**config.mk**
```make
export PLATFORM = asap7
export DESIGN_NAME = regwb_arbiter_flat
export DESIGN_NICKNAME = d
export VERILOG_FILES = /design/src/rtl/regwb_pkg.sv /design/src/rtl/regwb_arbiter_if.sv /design/src/rtl/regwb_fifo2.sv /design/src/rtl/regwb_arbiter.sv /design/src/flat_wrapper.sv
export SDC_FILE = /design/constraint.sdc
export NUM_CORES = 1
export LEC_CHECK = 0
export BUFFER_PORTS_ARGS = -buffer_cell BUFx2_ASAP7_75t_R
export CORE_MARGIN = 1.5
export CORE_UTILIZATION = 58
export CORNER = BC
export CTS_CLUSTER_DIAMETER = 50
export DETAILED_ROUTE_END_ITERATION = 16
export PLACE_DENSITY = 0.83
export SYNTH_ARGS = -nofsm -noshare
export SYNTH_HDL_FRONTEND = slang
export SYNTH_SLANG_ARGS = --single-unit
```
**constraint.sdc**
```tcl
# times in ps, capacitances in fF
create_clock -name clk -period 290 [get_ports clk]
set_input_delay 14.5 -clock clk [delete_from_list [all_inputs] [get_ports clk]]
set_output_delay 14.5 -clock clk [all_outputs]
set_load 5 [all_outputs]
```
**src/rtl/regwb_pkg.sv**
```systemverilog
// rtl/regwb_pkg.sv - shared constants and types for the register writeback arbiter
package regwb_pkg;

  localparam int AW_DEF         = 6;
  localparam int DW_DEF         = 32;
  localparam int STARVE_MAX_DEF = 3;
  localparam int FIFO_DEPTH     = 2;

  typedef struct packed {
    logic [AW_DEF-1:0] addr;
    logic [DW_DEF-1:0] data;
  } regwb_entry_t;

  typedef enum logic [1:0] {
    GNT_NONE = 2'd0,
    GNT_A    = 2'd1,
    GNT_B    = 2'd2
  } grant_e;

endpackage

```
**src/rtl/regwb_arbiter_if.sv**
```systemverilog
// rtl/regwb_arbiter_if.sv - writeback request ports and register file write port
interface regwb_arbiter_if
  import regwb_pkg::*;
#(
  parameter int AW = AW_DEF,
  parameter int DW = DW_DEF
);

  logic          a_valid;
  logic          a_ready;
  logic [AW-1:0] a_addr;
  logic [DW-1:0] a_data;

  logic          b_valid;
  logic          b_ready;
  logic [AW-1:0] b_addr;
  logic [DW-1:0] b_data;

  logic          regwe;
  logic [AW-1:0] Rw;
  logic [DW-1:0] Din;

  modport master (
    output a_valid, a_addr, a_data,
    output b_valid, b_addr, b_data,
    input  a_ready, b_ready,
    input  regwe, Rw, Din
  );

  modport slave (
    input  a_valid, a_addr, a_data,
    input  b_valid, b_addr, b_data,
    output a_ready, b_ready,
    output regwe, Rw, Din
  );

endinterface

```
**src/rtl/regwb_fifo2.sv**
```systemverilog
// rtl/regwb_fifo2.sv - two-entry queue for port B writebacks
// Exposes every slot's address and valid bit so the arbiter can detect write-after-write hazards.
module regwb_fifo2
  import regwb_pkg::*;
#(
  parameter int AW = AW_DEF,
  parameter int DW = DW_DEF
) (
  input  logic                  clk,
  input  logic                  reset_n,
  input  logic                  push,
  input  logic [AW-1:0]         push_addr,
  input  logic [DW-1:0]         push_data,
  input  logic                  pop,
  output logic                  full,
  output logic                  empty,
  output logic [AW-1:0]         head_addr,
  output logic [DW-1:0]         head_data,
  output logic [AW-1:0]         ent_addr [FIFO_DEPTH],
  output logic [FIFO_DEPTH-1:0] ent_valid
);

  logic [AW-1:0] addr_q [FIFO_DEPTH];
  logic [DW-1:0] data_q [FIFO_DEPTH];
  logic          rd_ptr;
  logic          wr_ptr;
  logic [1:0]    count;
  logic          do_push;
  logic          do_pop;

  // full is registered state, so a push is refused on a full queue even if it pops this edge
  assign do_push = push && !full;
  assign do_pop  = pop && !empty;

  always_ff @(posedge clk or negedge reset_n) begin
    if (!reset_n) begin
      rd_ptr <= 1'b0;
      wr_ptr <= 1'b0;
      count  <= 2'd0;
      for (int i = 0; i < FIFO_DEPTH; i++) begin
        addr_q[i] <= '0;
        data_q[i] <= '0;
      end
    end else begin
      if (do_push) begin
        addr_q[wr_ptr] <= push_addr;
        data_q[wr_ptr] <= push_data;
        wr_ptr         <= ~wr_ptr;
      end
      if (do_pop) begin
        rd_ptr <= ~rd_ptr;
      end
      case ({do_push, do_pop})
        2'b10:   count <= count + 2'd1;
        2'b01:   count <= count - 2'd1;
        default: count <= count;
      endcase
    end
  end

  assign full      = (count == 2'd2);
  assign empty     = (count == 2'd0);
  assign head_addr = addr_q[rd_ptr];
  assign head_data = data_q[rd_ptr];
  assign ent_addr  = addr_q;

  always_comb begin
    ent_valid          = '0;
    ent_valid[rd_ptr]  = !empty;
    ent_valid[~rd_ptr] = full;
  end

endmodule

```
**src/rtl/regwb_arbiter.sv**
```systemverilog
// rtl/regwb_arbiter.sv - arbitrates ALU (A) and queued load (B) writebacks onto one register file port
// A wins by default; B is forced after STARVE_MAX denied cycles and A yields on a pending same-address write.
module regwb_arbiter
  import regwb_pkg::*;
#(
  parameter int AW         = AW_DEF,
  parameter int DW         = DW_DEF,
  parameter int STARVE_MAX = STARVE_MAX_DEF
) (
  input  logic           clk,
  input  logic           reset_n,
  regwb_arbiter_if.slave bus
);

  localparam logic [1:0] STARVE_LIM = 2'(STARVE_MAX);

  logic                  fifo_full;
  logic                  fifo_empty;
  logic                  push;
  logic                  pop;
  logic [AW-1:0]         head_addr;
  logic [DW-1:0]         head_data;
  logic [AW-1:0]         ent_addr [FIFO_DEPTH];
  logic [FIFO_DEPTH-1:0] ent_valid;
  logic [1:0]            starve_cnt;
  logic                  armed;
  logic                  a_blocked;
  grant_e                gnt;

  regwb_fifo2 #(
    .AW (AW),
    .DW (DW)
  ) u_fifo (
    .clk       (clk),
    .reset_n   (reset_n),
    .push      (push),
    .push_addr (bus.b_addr),
    .push_data (bus.b_data),
    .pop       (pop),
    .full      (fifo_full),
    .empty     (fifo_empty),
    .head_addr (head_addr),
    .head_data (head_data),
    .ent_addr  (ent_addr),
    .ent_valid (ent_valid)
  );

  always_comb begin
    a_blocked = 1'b0;
    for (int i = 0; i < FIFO_DEPTH; i++) begin
      if (ent_valid[i] && (ent_addr[i] == bus.a_addr)) begin
        a_blocked = 1'b1;
      end
    end
  end

  // armed stays low for the first edge after reset so nothing commits on it
  always_comb begin
    gnt = GNT_NONE;
    if (armed) begin
      if (!fifo_empty && (starve_cnt == STARVE_LIM)) begin
        gnt = GNT_B;
      end else if (bus.a_valid && !a_blocked) begin
        gnt = GNT_A;
      end else if (!fifo_empty) begin
        gnt = GNT_B;
      end
    end
  end

  assign bus.a_ready = (gnt == GNT_A);
  assign bus.b_ready = !fifo_full;
  assign push        = bus.b_valid && !fifo_full;
  assign pop         = (gnt == GNT_B);

  always_ff @(posedge clk or negedge reset_n) begin
    if (!reset_n) begin
      armed      <= 1'b0;
      starve_cnt <= 2'd0;
      bus.regwe  <= 1'b0;
      bus.Rw     <= '0;
      bus.Din    <= '0;
    end else begin
      armed <= 1'b1;
      if (fifo_empty || (gnt == GNT_B)) begin
        starve_cnt <= 2'd0;
      end else if (starve_cnt != STARVE_LIM) begin
        starve_cnt <= starve_cnt + 2'd1;
      end
      bus.regwe <= (gnt != GNT_NONE);
      case (gnt)
        GNT_A: begin
          bus.Rw  <= bus.a_addr;
          bus.Din <= bus.a_data;
        end
        GNT_B: begin
          bus.Rw  <= head_addr;
          bus.Din <= head_data;
        end
        default: begin
          bus.Rw  <= bus.Rw;
          bus.Din <= bus.Din;
        end
      endcase
    end
  end

endmodule

```
**src/flat_wrapper.sv**
```systemverilog
// flat-port wrapper written by rule: the top's interface ports become plain ports
module regwb_arbiter_flat import regwb_pkg::*;
#(
  parameter int AW         = AW_DEF,
  parameter int DW         = DW_DEF,
  parameter int STARVE_MAX = STARVE_MAX_DEF
)
  (clk, reset_n, bus_a_valid, bus_a_addr, bus_a_data, bus_b_valid, bus_b_addr, bus_b_data, bus_a_ready, bus_b_ready, bus_regwe, bus_Rw, bus_Din);
  regwb_arbiter_if #(.AW(AW), .DW(DW)) bus_i ();
  input  logic clk;
  input  logic reset_n;
  input wire logic [$bits(bus_i.a_valid)-1:0] bus_a_valid;
  input wire logic [$bits(bus_i.a_addr)-1:0] bus_a_addr;
  input wire logic [$bits(bus_i.a_data)-1:0] bus_a_data;
  input wire logic [$bits(bus_i.b_valid)-1:0] bus_b_valid;
  input wire logic [$bits(bus_i.b_addr)-1:0] bus_b_addr;
  input wire logic [$bits(bus_i.b_data)-1:0] bus_b_data;
  output wire logic [$bits(bus_i.a_ready)-1:0] bus_a_ready;
  output wire logic [$bits(bus_i.b_ready)-1:0] bus_b_ready;
  output wire logic [$bits(bus_i.regwe)-1:0] bus_regwe;
  output wire logic [$bits(bus_i.Rw)-1:0] bus_Rw;
  output wire logic [$bits(bus_i.Din)-1:0] bus_Din;
  assign bus_i.a_valid = bus_a_valid;
  assign bus_i.a_addr = bus_a_addr;
  assign bus_i.a_data = bus_a_data;
  assign bus_i.b_valid = bus_b_valid;
  assign bus_i.b_addr = bus_b_addr;
  assign bus_i.b_data = bus_b_data;
  assign bus_a_ready = bus_i.a_ready;
  assign bus_b_ready = bus_i.b_ready;
  assign bus_regwe = bus_i.regwe;
  assign bus_Rw = bus_i.Rw;
  assign bus_Din = bus_i.Din;
  regwb_arbiter #(.AW(AW), .DW(DW), .STARVE_MAX(STARVE_MAX)) u_core (.clk(clk), .reset_n(reset_n), .bus(bus_i));
endmodule
```
==> results of run 1 <==
==> Yosys cell counts, types with 3 or more instances <==
cell	number
NOR2x1	77
AND2x2	44
INVx1	83
BUFx2	36
XOR2x2	7
OA31x2	38
OA21x2	4
BUFx6f	6
AND3x1	4
AO22x1	3
XNOR2x2	10
NAND2x1	43
AO21x1	113
DFFASRHQNx1	122
OA211x2	40
==> sequential cells by signal, indices dropped and copies added (netlist names) <==
name / cells
u_core.u_fifo.data_q: 64
u_core.u_fifo.wr_ptr: 1
u_core.u_fifo.ent_addr: 12
u_core.bus.Din: 32
u_core.bus.regwe: 1
u_core.u_fifo.count: 2
u_core.u_fifo.rd_ptr: 1
u_core.bus.Rw: 6
u_core.armed: 1
u_core.starve_cnt: 2
==> critical path, cell delays in order, from the launching register on <==
cell,delay (ps)
DFFASRHQNx1,64
AND2x2,27
OR4x1,27
OA21x2,21
AO21x2,21
BUFx3,32
AO21x1,27
OA31x2,19
==> final cells by class <==
type | count | share of cell area [%]
Clock buffer | 28 | 3.85
Timing Repair Buffer | 369 | 20.6
Tap cell | 94 | 2.05
Tie cell | 123 | 4.02
Sequential cell | 122 | 34.5
Inverter | 84 | 2.76
Clock inverter | 4 | 0.218
Multi-Input combinational cell | 398 | 32.0
==> power by group <==
group          internal [mW]  switching, mW  total [mW]
clock network          0.491          0.258       0.749
registers               1.08          0.234        1.31
logic                  0.952          0.945        1.90
==> cell families (layout without fill, tap and decap cells) <==
logic type / count (synthesis) / after routing / synth area share [%]
AO/OA/AOI/OAI: 203 / 203 / 25.0
XOR/XNOR: 17 / 17 / 2.81
buffers and inverters: 130 / 485 / 7.99
flip-flops: 122 / 122 / 47.7
other: 1 / 123 / 0.0452
AND/OR/NAND/NOR: 178 / 178 / 16.4
==> stage by stage <==
step           instances  total power [mW]
2_1_floorplan        773              2.75
3_3_place_gp         958              2.96
3_5_place_dp         958              3.00
4_1_cts             1189              3.91
5_1_grt             1222              4.07
6_report            1222              3.96
==> path summary, 6_finish.rpt <==
path	start	slack [ps]	end	cells after the start
setup / recovery	u_core.u_fifo.count[0]$_DFFE_PN0P_	28	u_core.bus.Rw[5]$_DFFE_PN0P_	7
max in group asynchronous	reset_n	205	u_core.u_fifo.data_q[14]$_DFFE_PN0P_	5
min in group asynchronous	reset_n	5	u_core.starve_cnt[0]$_DFFE_PN0P_	5
setup reg to reg	u_core.u_fifo.count[0]$_DFFE_PN0P_	28	u_core.bus.Rw[5]$_DFFE_PN0P_	7
hold reg to reg	u_core.u_fifo.data_q[63]$_DFFE_PN0P_	49	u_core.u_fifo.data_q[63]$_DFFE_PN0P_	2
hold / removal	bus_a_addr[0]	1	u_core.bus.Rw[0]$_DFFE_PN0P_	4
==> layer usage <==
metal / wire [um] / up-vias / GRT usage (%)
M7: 0 / - / 0
M6: 0 / 0 / 0
M5: 98 / 0 / 3.66
M4: 268 / 91 / 2.73
M3: 1280 / 588 / 25.8
M2: 703 / 4255 / 22.7
M1: - / 2941 / -
==> metrics, run 1 <==
max_cap viols 0; HPWL Detailed 1410 um; FFs w/ async S/R, synth 100%; CTS Root Cell BUFx4; Pins Over Slew Limit 0; clk sinks 122; CTS resizes 0; crit path max fanout 38; dpl ws 36.0 ps; placed instance area between 100 and 150 um^2; Min Hold Slack 1.32 ps; proportion of layout cells with a drive suffix above 1 49.0%; Nets 1,195; syn avg cell area 0.149 um^2; area leader, netlist DFFASRHQNx1; Ys Warns 1; min Tclk post-route 262 ps; outcome completed; WP data arrival between 300 and 400 ps; GP Congestion 0.556; Iter 0 DRT Violations between 100 and 150; FILL cells 654; H-tree levels 4; gr usage total between 10% and 20%; Final Instance Area 134 um^2; top-area cell type share of the netlist area around 48%; multi-input logic area ~43 um^2; final period utilization between 90% and 100%; Worst-path clk slew roughly 11 ps; P&R area growth vs syn 38.3%; Num CTS Buffers 17; ANT nets after route 0; Max rail drop VDD 0.00841 V; commonest non-fill, non-tap cell in the layout BUFx2; FMAX 3820 MHz; wire per inst 1.92 um; CP Data Required Time 345 ps; final core utilization slightly above 80%; critical path launch point type flip-flop; die area 254 um^2; largest net degree at the start of global routing 67; CP Class flip-flop to flip-flop; vias in the first global route between 7,000 and 8,000; Power Dens Cells 29,600 nW/um^2; Seq. cell area 46.2 um^2; top cells by area, synth DFFASRHQNx1 (48%), AO21x1 (10%), OA31x2 (8.6%), NOR2x1 (7.0%), OA211x2 (4.8%); Initial Utilization 59.1%; worst skew pair latency between 60 and 70 ps; diode count 0; hold buffer count at cts 199; top-level port count 121; Routed WL 2350 um; Slew Limit Headroom 35.4%; via/cell ratio about 6.4; most used flip-flop cell after synthesis DFFASRHQNx1; RSZ-0062 raised after global routing false; final setup fails 0; Post-Syn Area 96.9 um^2; Cell variety after synth 29; Hold Fails Final Rpt 0; Leak Pwr 65.8 nW; Max clock buf depth 2; die width between 15 and 20 um; 1st-pass router iterations 4; Yosys reg bits between 100 and 150; total global routing overflow 0; total number of vias 7,875; post-CTS setup buffers 0; Hold Crit Class primary input to flip-flop; Cells after Synth 651; register area share after synthesis 47.7%; endpoint class of the critical path flip-flop; Final TNS setup 0 ps; PortBufs 120; CORE AREA about 160 um^2; Worst Setup Slack, final 28.3 ps; drt drc 0; Setup Skew 5.31 ps; Die Ht between 15 and 20 um; CTS tree built; most frequent cells in the layout BUFx2 (354), TIEHIx1 (123), DFFASRHQNx1 (122); row count 47; first-pass GRT wire length between 3000 and 4000 um; Slew @ Worst Pin 207 ps
No activity file was read; power rests on OpenSTA's default activity.
==> run 2: changes to the inputs <==
Settings changed: CORE_UTILIZATION 58 to 50, PLACE_DENSITY 0.83 to 0.73.
==> metrics, run 2 (synthesis results as in run 1) <==
outcome completed; critical path launch point type flip-flop; first-pass GRT wire length about 3400 um; Leak Pwr 65.6 nW; Num CTS Buffers 17; FILL cells 974; 1st-pass router iterations 4; Max clock buf depth 2; Pins Over Slew Limit 0; via/cell ratio slightly above 6; largest net degree at the start of global routing 67; Slew @ Worst Pin 184 ps; WP data arrival slightly above 300 ps; M4 routed WL 199 um; worst reg2reg path startpoint u_core.u_fifo.count[0]$_DFFE_PN0P_; Routed WL 2130 um; HPWL Detailed 1330 um; CORE AREA roughly 190 um^2; proportion of layout cells with a drive suffix above 1 49.0%; Seq. cell area 46.2 um^2; Worst Setup Slack, final 27.0 ps; drt drc 0; worst skew pair latency 61 ps; endpoint class of the critical path flip-flop; total global routing overflow 0; PortBufs 120; WL M3 1090 um; hold buffer count at cts 201; final period utilization 90.7%; min Tclk post-route around 260 ps; total number of vias 7,432; worst r2r dst u_core.bus.Din[12]$_DFFE_PN0P_; vias in the first global route 7,177; wire per inst 1.73 um; CP Class flip-flop to flip-flop; Final TNS setup 0 ps; clk sinks 122; CTS Root Cell BUFx4; worst r2r path cells 7; P&R area growth vs syn 38.3%; row count 51; H-tree levels 4; CTS resizes 0; die area 286 um^2; die width 16.9 um; final core utilization 70.1%; Nets 1,195; max_cap viols 0; Min Hold Slack 2.66 ps; top-level port count between 100 and 150; CTS tree built; R2R Setup Slk 27 ps; Critical Path Sink u_core.bus.Din[12]$_DFFE_PN0P_; final setup fails 0; Die Ht roughly 17 um; gr usage total a little under a tenth; Worst-path clk slew 11 ps; Final Non-Filler Cells 1,230; Biggest register u_core.u_fifo.data_q; Initial Utilization around half; CP Data Required Time 335 ps; placed cell count 966; post-CTS setup buffers 0; Iter 0 DRT Violations 164; Max rail drop VDD slightly below 0.009 V; Power Dens Cells 29,100 nW/um^2; Setup Skew 3.72 ps; Hold Fails Final Rpt 0; crit path max fanout 23; multi-input logic area ~43 um^2; max reg flops 64; start point of the critical path u_core.u_fifo.count[0]$_DFFE_PN0P_; diode count 0; M2 wire length 755 um; FMAX between 3000 and 4000 MHz; GP Congestion 0.532; Hold Crit Class primary input to async pin; dpl ws 30.8 ps; commonest non-fill, non-tap cell in the layout BUFx2; ANT nets after route 0; most frequent cells in the layout BUFx2 (353), TIEHIx1 (123), DFFASRHQNx1 (122); RSZ-0062 raised after global routing false; Slew Limit Headroom about 42%
run 2: final cells by class:
cell class,instances,area share [%]
Sequential cell,122,34.5
Multi-Input combinational cell,398,32.0
Timing Repair Buffer,369,20.5
Tie cell,123,4.02
Clock buffer,24,3.45
Inverter,84,2.76
Tap cell,102,2.22
Clock inverter,8,0.501
run 2: power by group:
part | internal, mW | switching, mW
Combinational | 0.953 | 0.909
Clock | 0.457 | 0.273
Sequential | 1.08 | 0.227
run 2: routing by layer:
layer | share of wire, % | GRT usage, % | vias to the layer above
M4 | 9.3 | 2.57 | 78
M6 | 0 | 0 | 0
M5 | 4.1 | 3.12 | 0
M3 | 51 | 19.3 | 403
M1 | - | - | 2941
M7 | 0 | 0 | -
M2 | 35 | 19.8 | 4010
run 2: worst min path at each step:
| stage | endpoint | from |
|---|---|---|
| after floorplan | u_core.armed$_DFF_PN0_ | reset_n |
| after global placement | u_core.bus.Din[13]$_DFFE_PN0P_ | reset_n |
| after detailed placement | u_core.u_fifo.data_q[13]$_DFFE_PN0P_ | reset_n |
| after CTS | u_core.bus.Din[1]$_DFFE_PN0P_ | bus_a_data[1] |
| after global routing | u_core.bus.Din[7]$_DFFE_PN0P_ | reset_n |
| final | u_core.u_fifo.data_q[46]$_DFFE_PN0P_ | reset_n |
run 2: critical path, stage by stage (launching register included):
cell and delay, ps:
DFFASRHQNx1 64, AND2x2 27, OR4x1 26, OA21x2 21, AO21x2 22, NAND2x2 9, BUFx3 37, OA31x2 34
run 2: through the flow:
| stage | area, um^2 | total power [mW] |
|---|---|---|
| floorplan | 102 | 2.75 |
| global placement | 112 | 2.97 |
| detailed placement | 112 | 2.99 |
| CTS | 132 | 3.88 |
| global route | 134 | 4.02 |
| finish | 134 | 3.90 |
==> run 3: changes to the inputs <==
Settings changed: SYNTH_HIERARCHICAL set to 1, SYNTH_MINIMUM_KEEP_SIZE set to 0.
==> metrics, run 3 <==
Leak Pwr 65.8 nW; FILL cells around 910; CP peak stage delay 47 ps; diode count 0; final period utilization between 90 and 100%; final core utilization a little under three quarters; Nets between 1,000 and 1,500; CTS tree built; die width between 15 and 20 um; Hold Crit Class primary input to flip-flop; clk sinks 122; via/cell ratio 6.15; CORE AREA 184 um^2; CP Data Required Time 276 ps; total number of vias approximately 7,500; CP max stage cell DFFASRHQNx1; top-level port count 121; Biggest register u_core/u_fifo/data_q; Cells after Synth 608; Max rail drop VDD 0.00762 V; register area share after synthesis between 40% and 50%; first-pass GRT wire length 3450 um; Setup Skew 6.26 ps; top cells by area, synth DFFASRHQNx1 (50%), OA21x2 (8.5%), AND2x2 (6.5%), AO221x1 (5.2%), NAND2x1 (4.3%); endpoint class of the critical path primary output; Ys Warns 34; FFs w/ async S/R, synth 100%; Synth top cells by count DFFASRHQNx1 (122), OA21x2 (77), AND2x2 (69), INVx1 (60), NAND2x1 (46); Hold Fails Final Rpt 0; Min Hold Slack 2.94 ps; proportion of layout cells with a drive suffix above 1 a little over half; HPWL Detailed 1410 um; P&R area growth vs syn 41.5%; Routed WL 2200 um; worst skew pair latency 63 ps; Final TNS setup 0 ps; die area 276 um^2; Pins Over Slew Limit 0; M4 routed WL 202 um; vias in the first global route 7,107; placed cell count 926; Slew Limit Headroom 37.9%; CTS Root Cell BUFx4; wire per inst 1.82 um; GP Congestion 0.554; min Tclk post-route 282 ps; row count 50; ANT nets after route 0; H-tree levels 4; max reg flops between 60 and 70; Worst Setup Slack, final 7.93 ps; Final Non-Filler Cells 1,212; WL M3 1130 um; FMAX 3550 MHz; commonest non-fill, non-tap cell in the layout BUFx2; most used flip-flop cell after synthesis DFFASRHQNx1; Slew @ Worst Pin 199 ps; gr usage total 9.47%; drt drc 0; crit path max fanout 5; critical path launch point type flip-flop; Initial Utilization 50.5%; Die Ht 16.6 um; final setup fails 0; Num CTS Buffers 17; PortBufs 120; area leader, netlist DFFASRHQNx1; most frequent cells in the layout BUFx2 (368), TIEHIx1 (123), DFFASRHQNx1 (122); Yosys reg bits 122; total global routing overflow 0; Cell variety after synth 30; dpl ws 27.8 ps; max_cap viols 0; syn avg cell area 0.153 um^2; top-area cell type share of the netlist area 49.8%; outcome completed; WP data arrival 268 ps; 1st-pass router iterations 4; Power Dens Cells 30,900 nW/um^2; overall power 4.06 mW; Iter 0 DRT Violations 183; placed instance area 108 um^2; largest net degree at the start of global routing 55; M2 wire length 784 um; Max clock buf depth 2; Post-Syn Area about 93 um^2; Worst-path clk slew around 11 ps; CP Cell Sequence BUFx3, NAND2x1, OA21x2, AND4x1, AOI221x1, OA211x2, BUFx2; most numerous cell in the Yosys netlist DFFASRHQNx1; CP Class flip-flop to primary output; Final Instance Area 131 um^2
-- run 3: cell count changes after synthesis, moves of 7 or more --
| cell | before | now |
|---|---|---|
| AND2x2 | 44 | 69 |
| AO21x1 | 113 | 33 |
| AO21x2 | 2 | 11 |
| AO221x1 | 1 | 33 |
| AOI21x1 | 2 | 33 |
| BUFx2 | 36 | 24 |
| BUFx3 | 2 | 9 |
| INVx1 | 83 | 60 |
| NOR2x1 | 77 | 41 |
| OA211x2 | 40 | 3 |
| OA21x2 | 4 | 77 |
| OA31x2 | 38 | 0 |
| XOR2x2 | 7 | 0 |
-- run 3: logic make-up after synthesis --
kind of cell | count (synthesis) | synth area share [%]
AO/OA/AOI/OAI | 202 | 24.6
XOR/XNOR | 13 | 2.31
buffers and inverters | 105 | 7.68
flip-flops | 122 | 49.8
other | 2 | 0.0942
AND/OR/NAND/NOR | 164 | 15.5
-- run 3: path summary, 6_finish.rpt --
path	from	end	slack, ps	depth (start not counted)
worst max-delay path	u_core/u_fifo/count[1]$_DFFE_PN0P_	bus_a_ready	8	7
worst min-delay path	bus_b_data[28]	u_core/u_fifo/data_q[28]$_DFFE_PN0P_	3	5
worst max register to register	u_core/u_fifo/count[1]$_DFFE_PN0P_	u_core/u_fifo/data_q[2]$_DFFE_PN0P_	18	10
worst min register to register	u_core/bus.Din[7]$_DFFE_PN0P_	u_core/bus.Din[7]$_DFFE_PN0P_	49	2
max in group asynchronous	reset_n	u_core/u_fifo/count[1]$_DFFE_PN0P_	205	5
min in group asynchronous	reset_n	u_core/bus.Din[1]$_DFFE_PN0P_	8	5
-- run 3: timing repair --
action / 4_1_cts / 5_1_grt
setup buffers: 4 / 3
endpoints found under the setup margin: 1 / 1
pin swaps: 0 / 1
hold buffers: 194 / 53
gates resized for setup: 0 / 0
hold endpoints to repair: 169 / 30
-- run 3: routing by layer --
metal / track usage [%] / part of all wire (%) / vias to the layer above
M1: - / - / 2884
M2: 21.3 / 36 / 4016
M3: 19.4 / 51 / 464
M4: 2.45 / 9.2 / 90
M5: 3.04 / 3.9 / 0
M6: 0 / 0 / 0
M7: 0 / 0 / -
-- run 3: layout make-up --
type | instances | area [um^2] | area share [%]
flip-flops and latches | 122 | 46.2 | 35.2
tie cells | 123 | 5.38 | 4.10
well taps | 100 | 2.92 | 2.22
clock inverters | 9 | 0.744 | 0.566
multi-input cells | 379 | 39.4 | 30.0
clock buffers | 23 | 4.27 | 3.25
repair buffers | 394 | 29.7 | 22.6
inverters | 62 | 2.76 | 2.10
-- run 3: worst max-delay path: cells and delay by family (launching register included) --
| family | cells | cell delay, ps |
|---|---|---|
| AO/OA/AOI/OAI | 3 | 80 |
| buffers and inverters | 2 | 42 |
| flip-flops | 1 | 47 |
| AND/OR/NAND/NOR | 2 | 37 |
-- run 3: where the power goes --
part           internal (mW)  total (mW)  switching [mW]
clock                  0.420       0.698           0.278
combinational           1.07        2.06           0.990
sequential              1.10        1.30           0.208
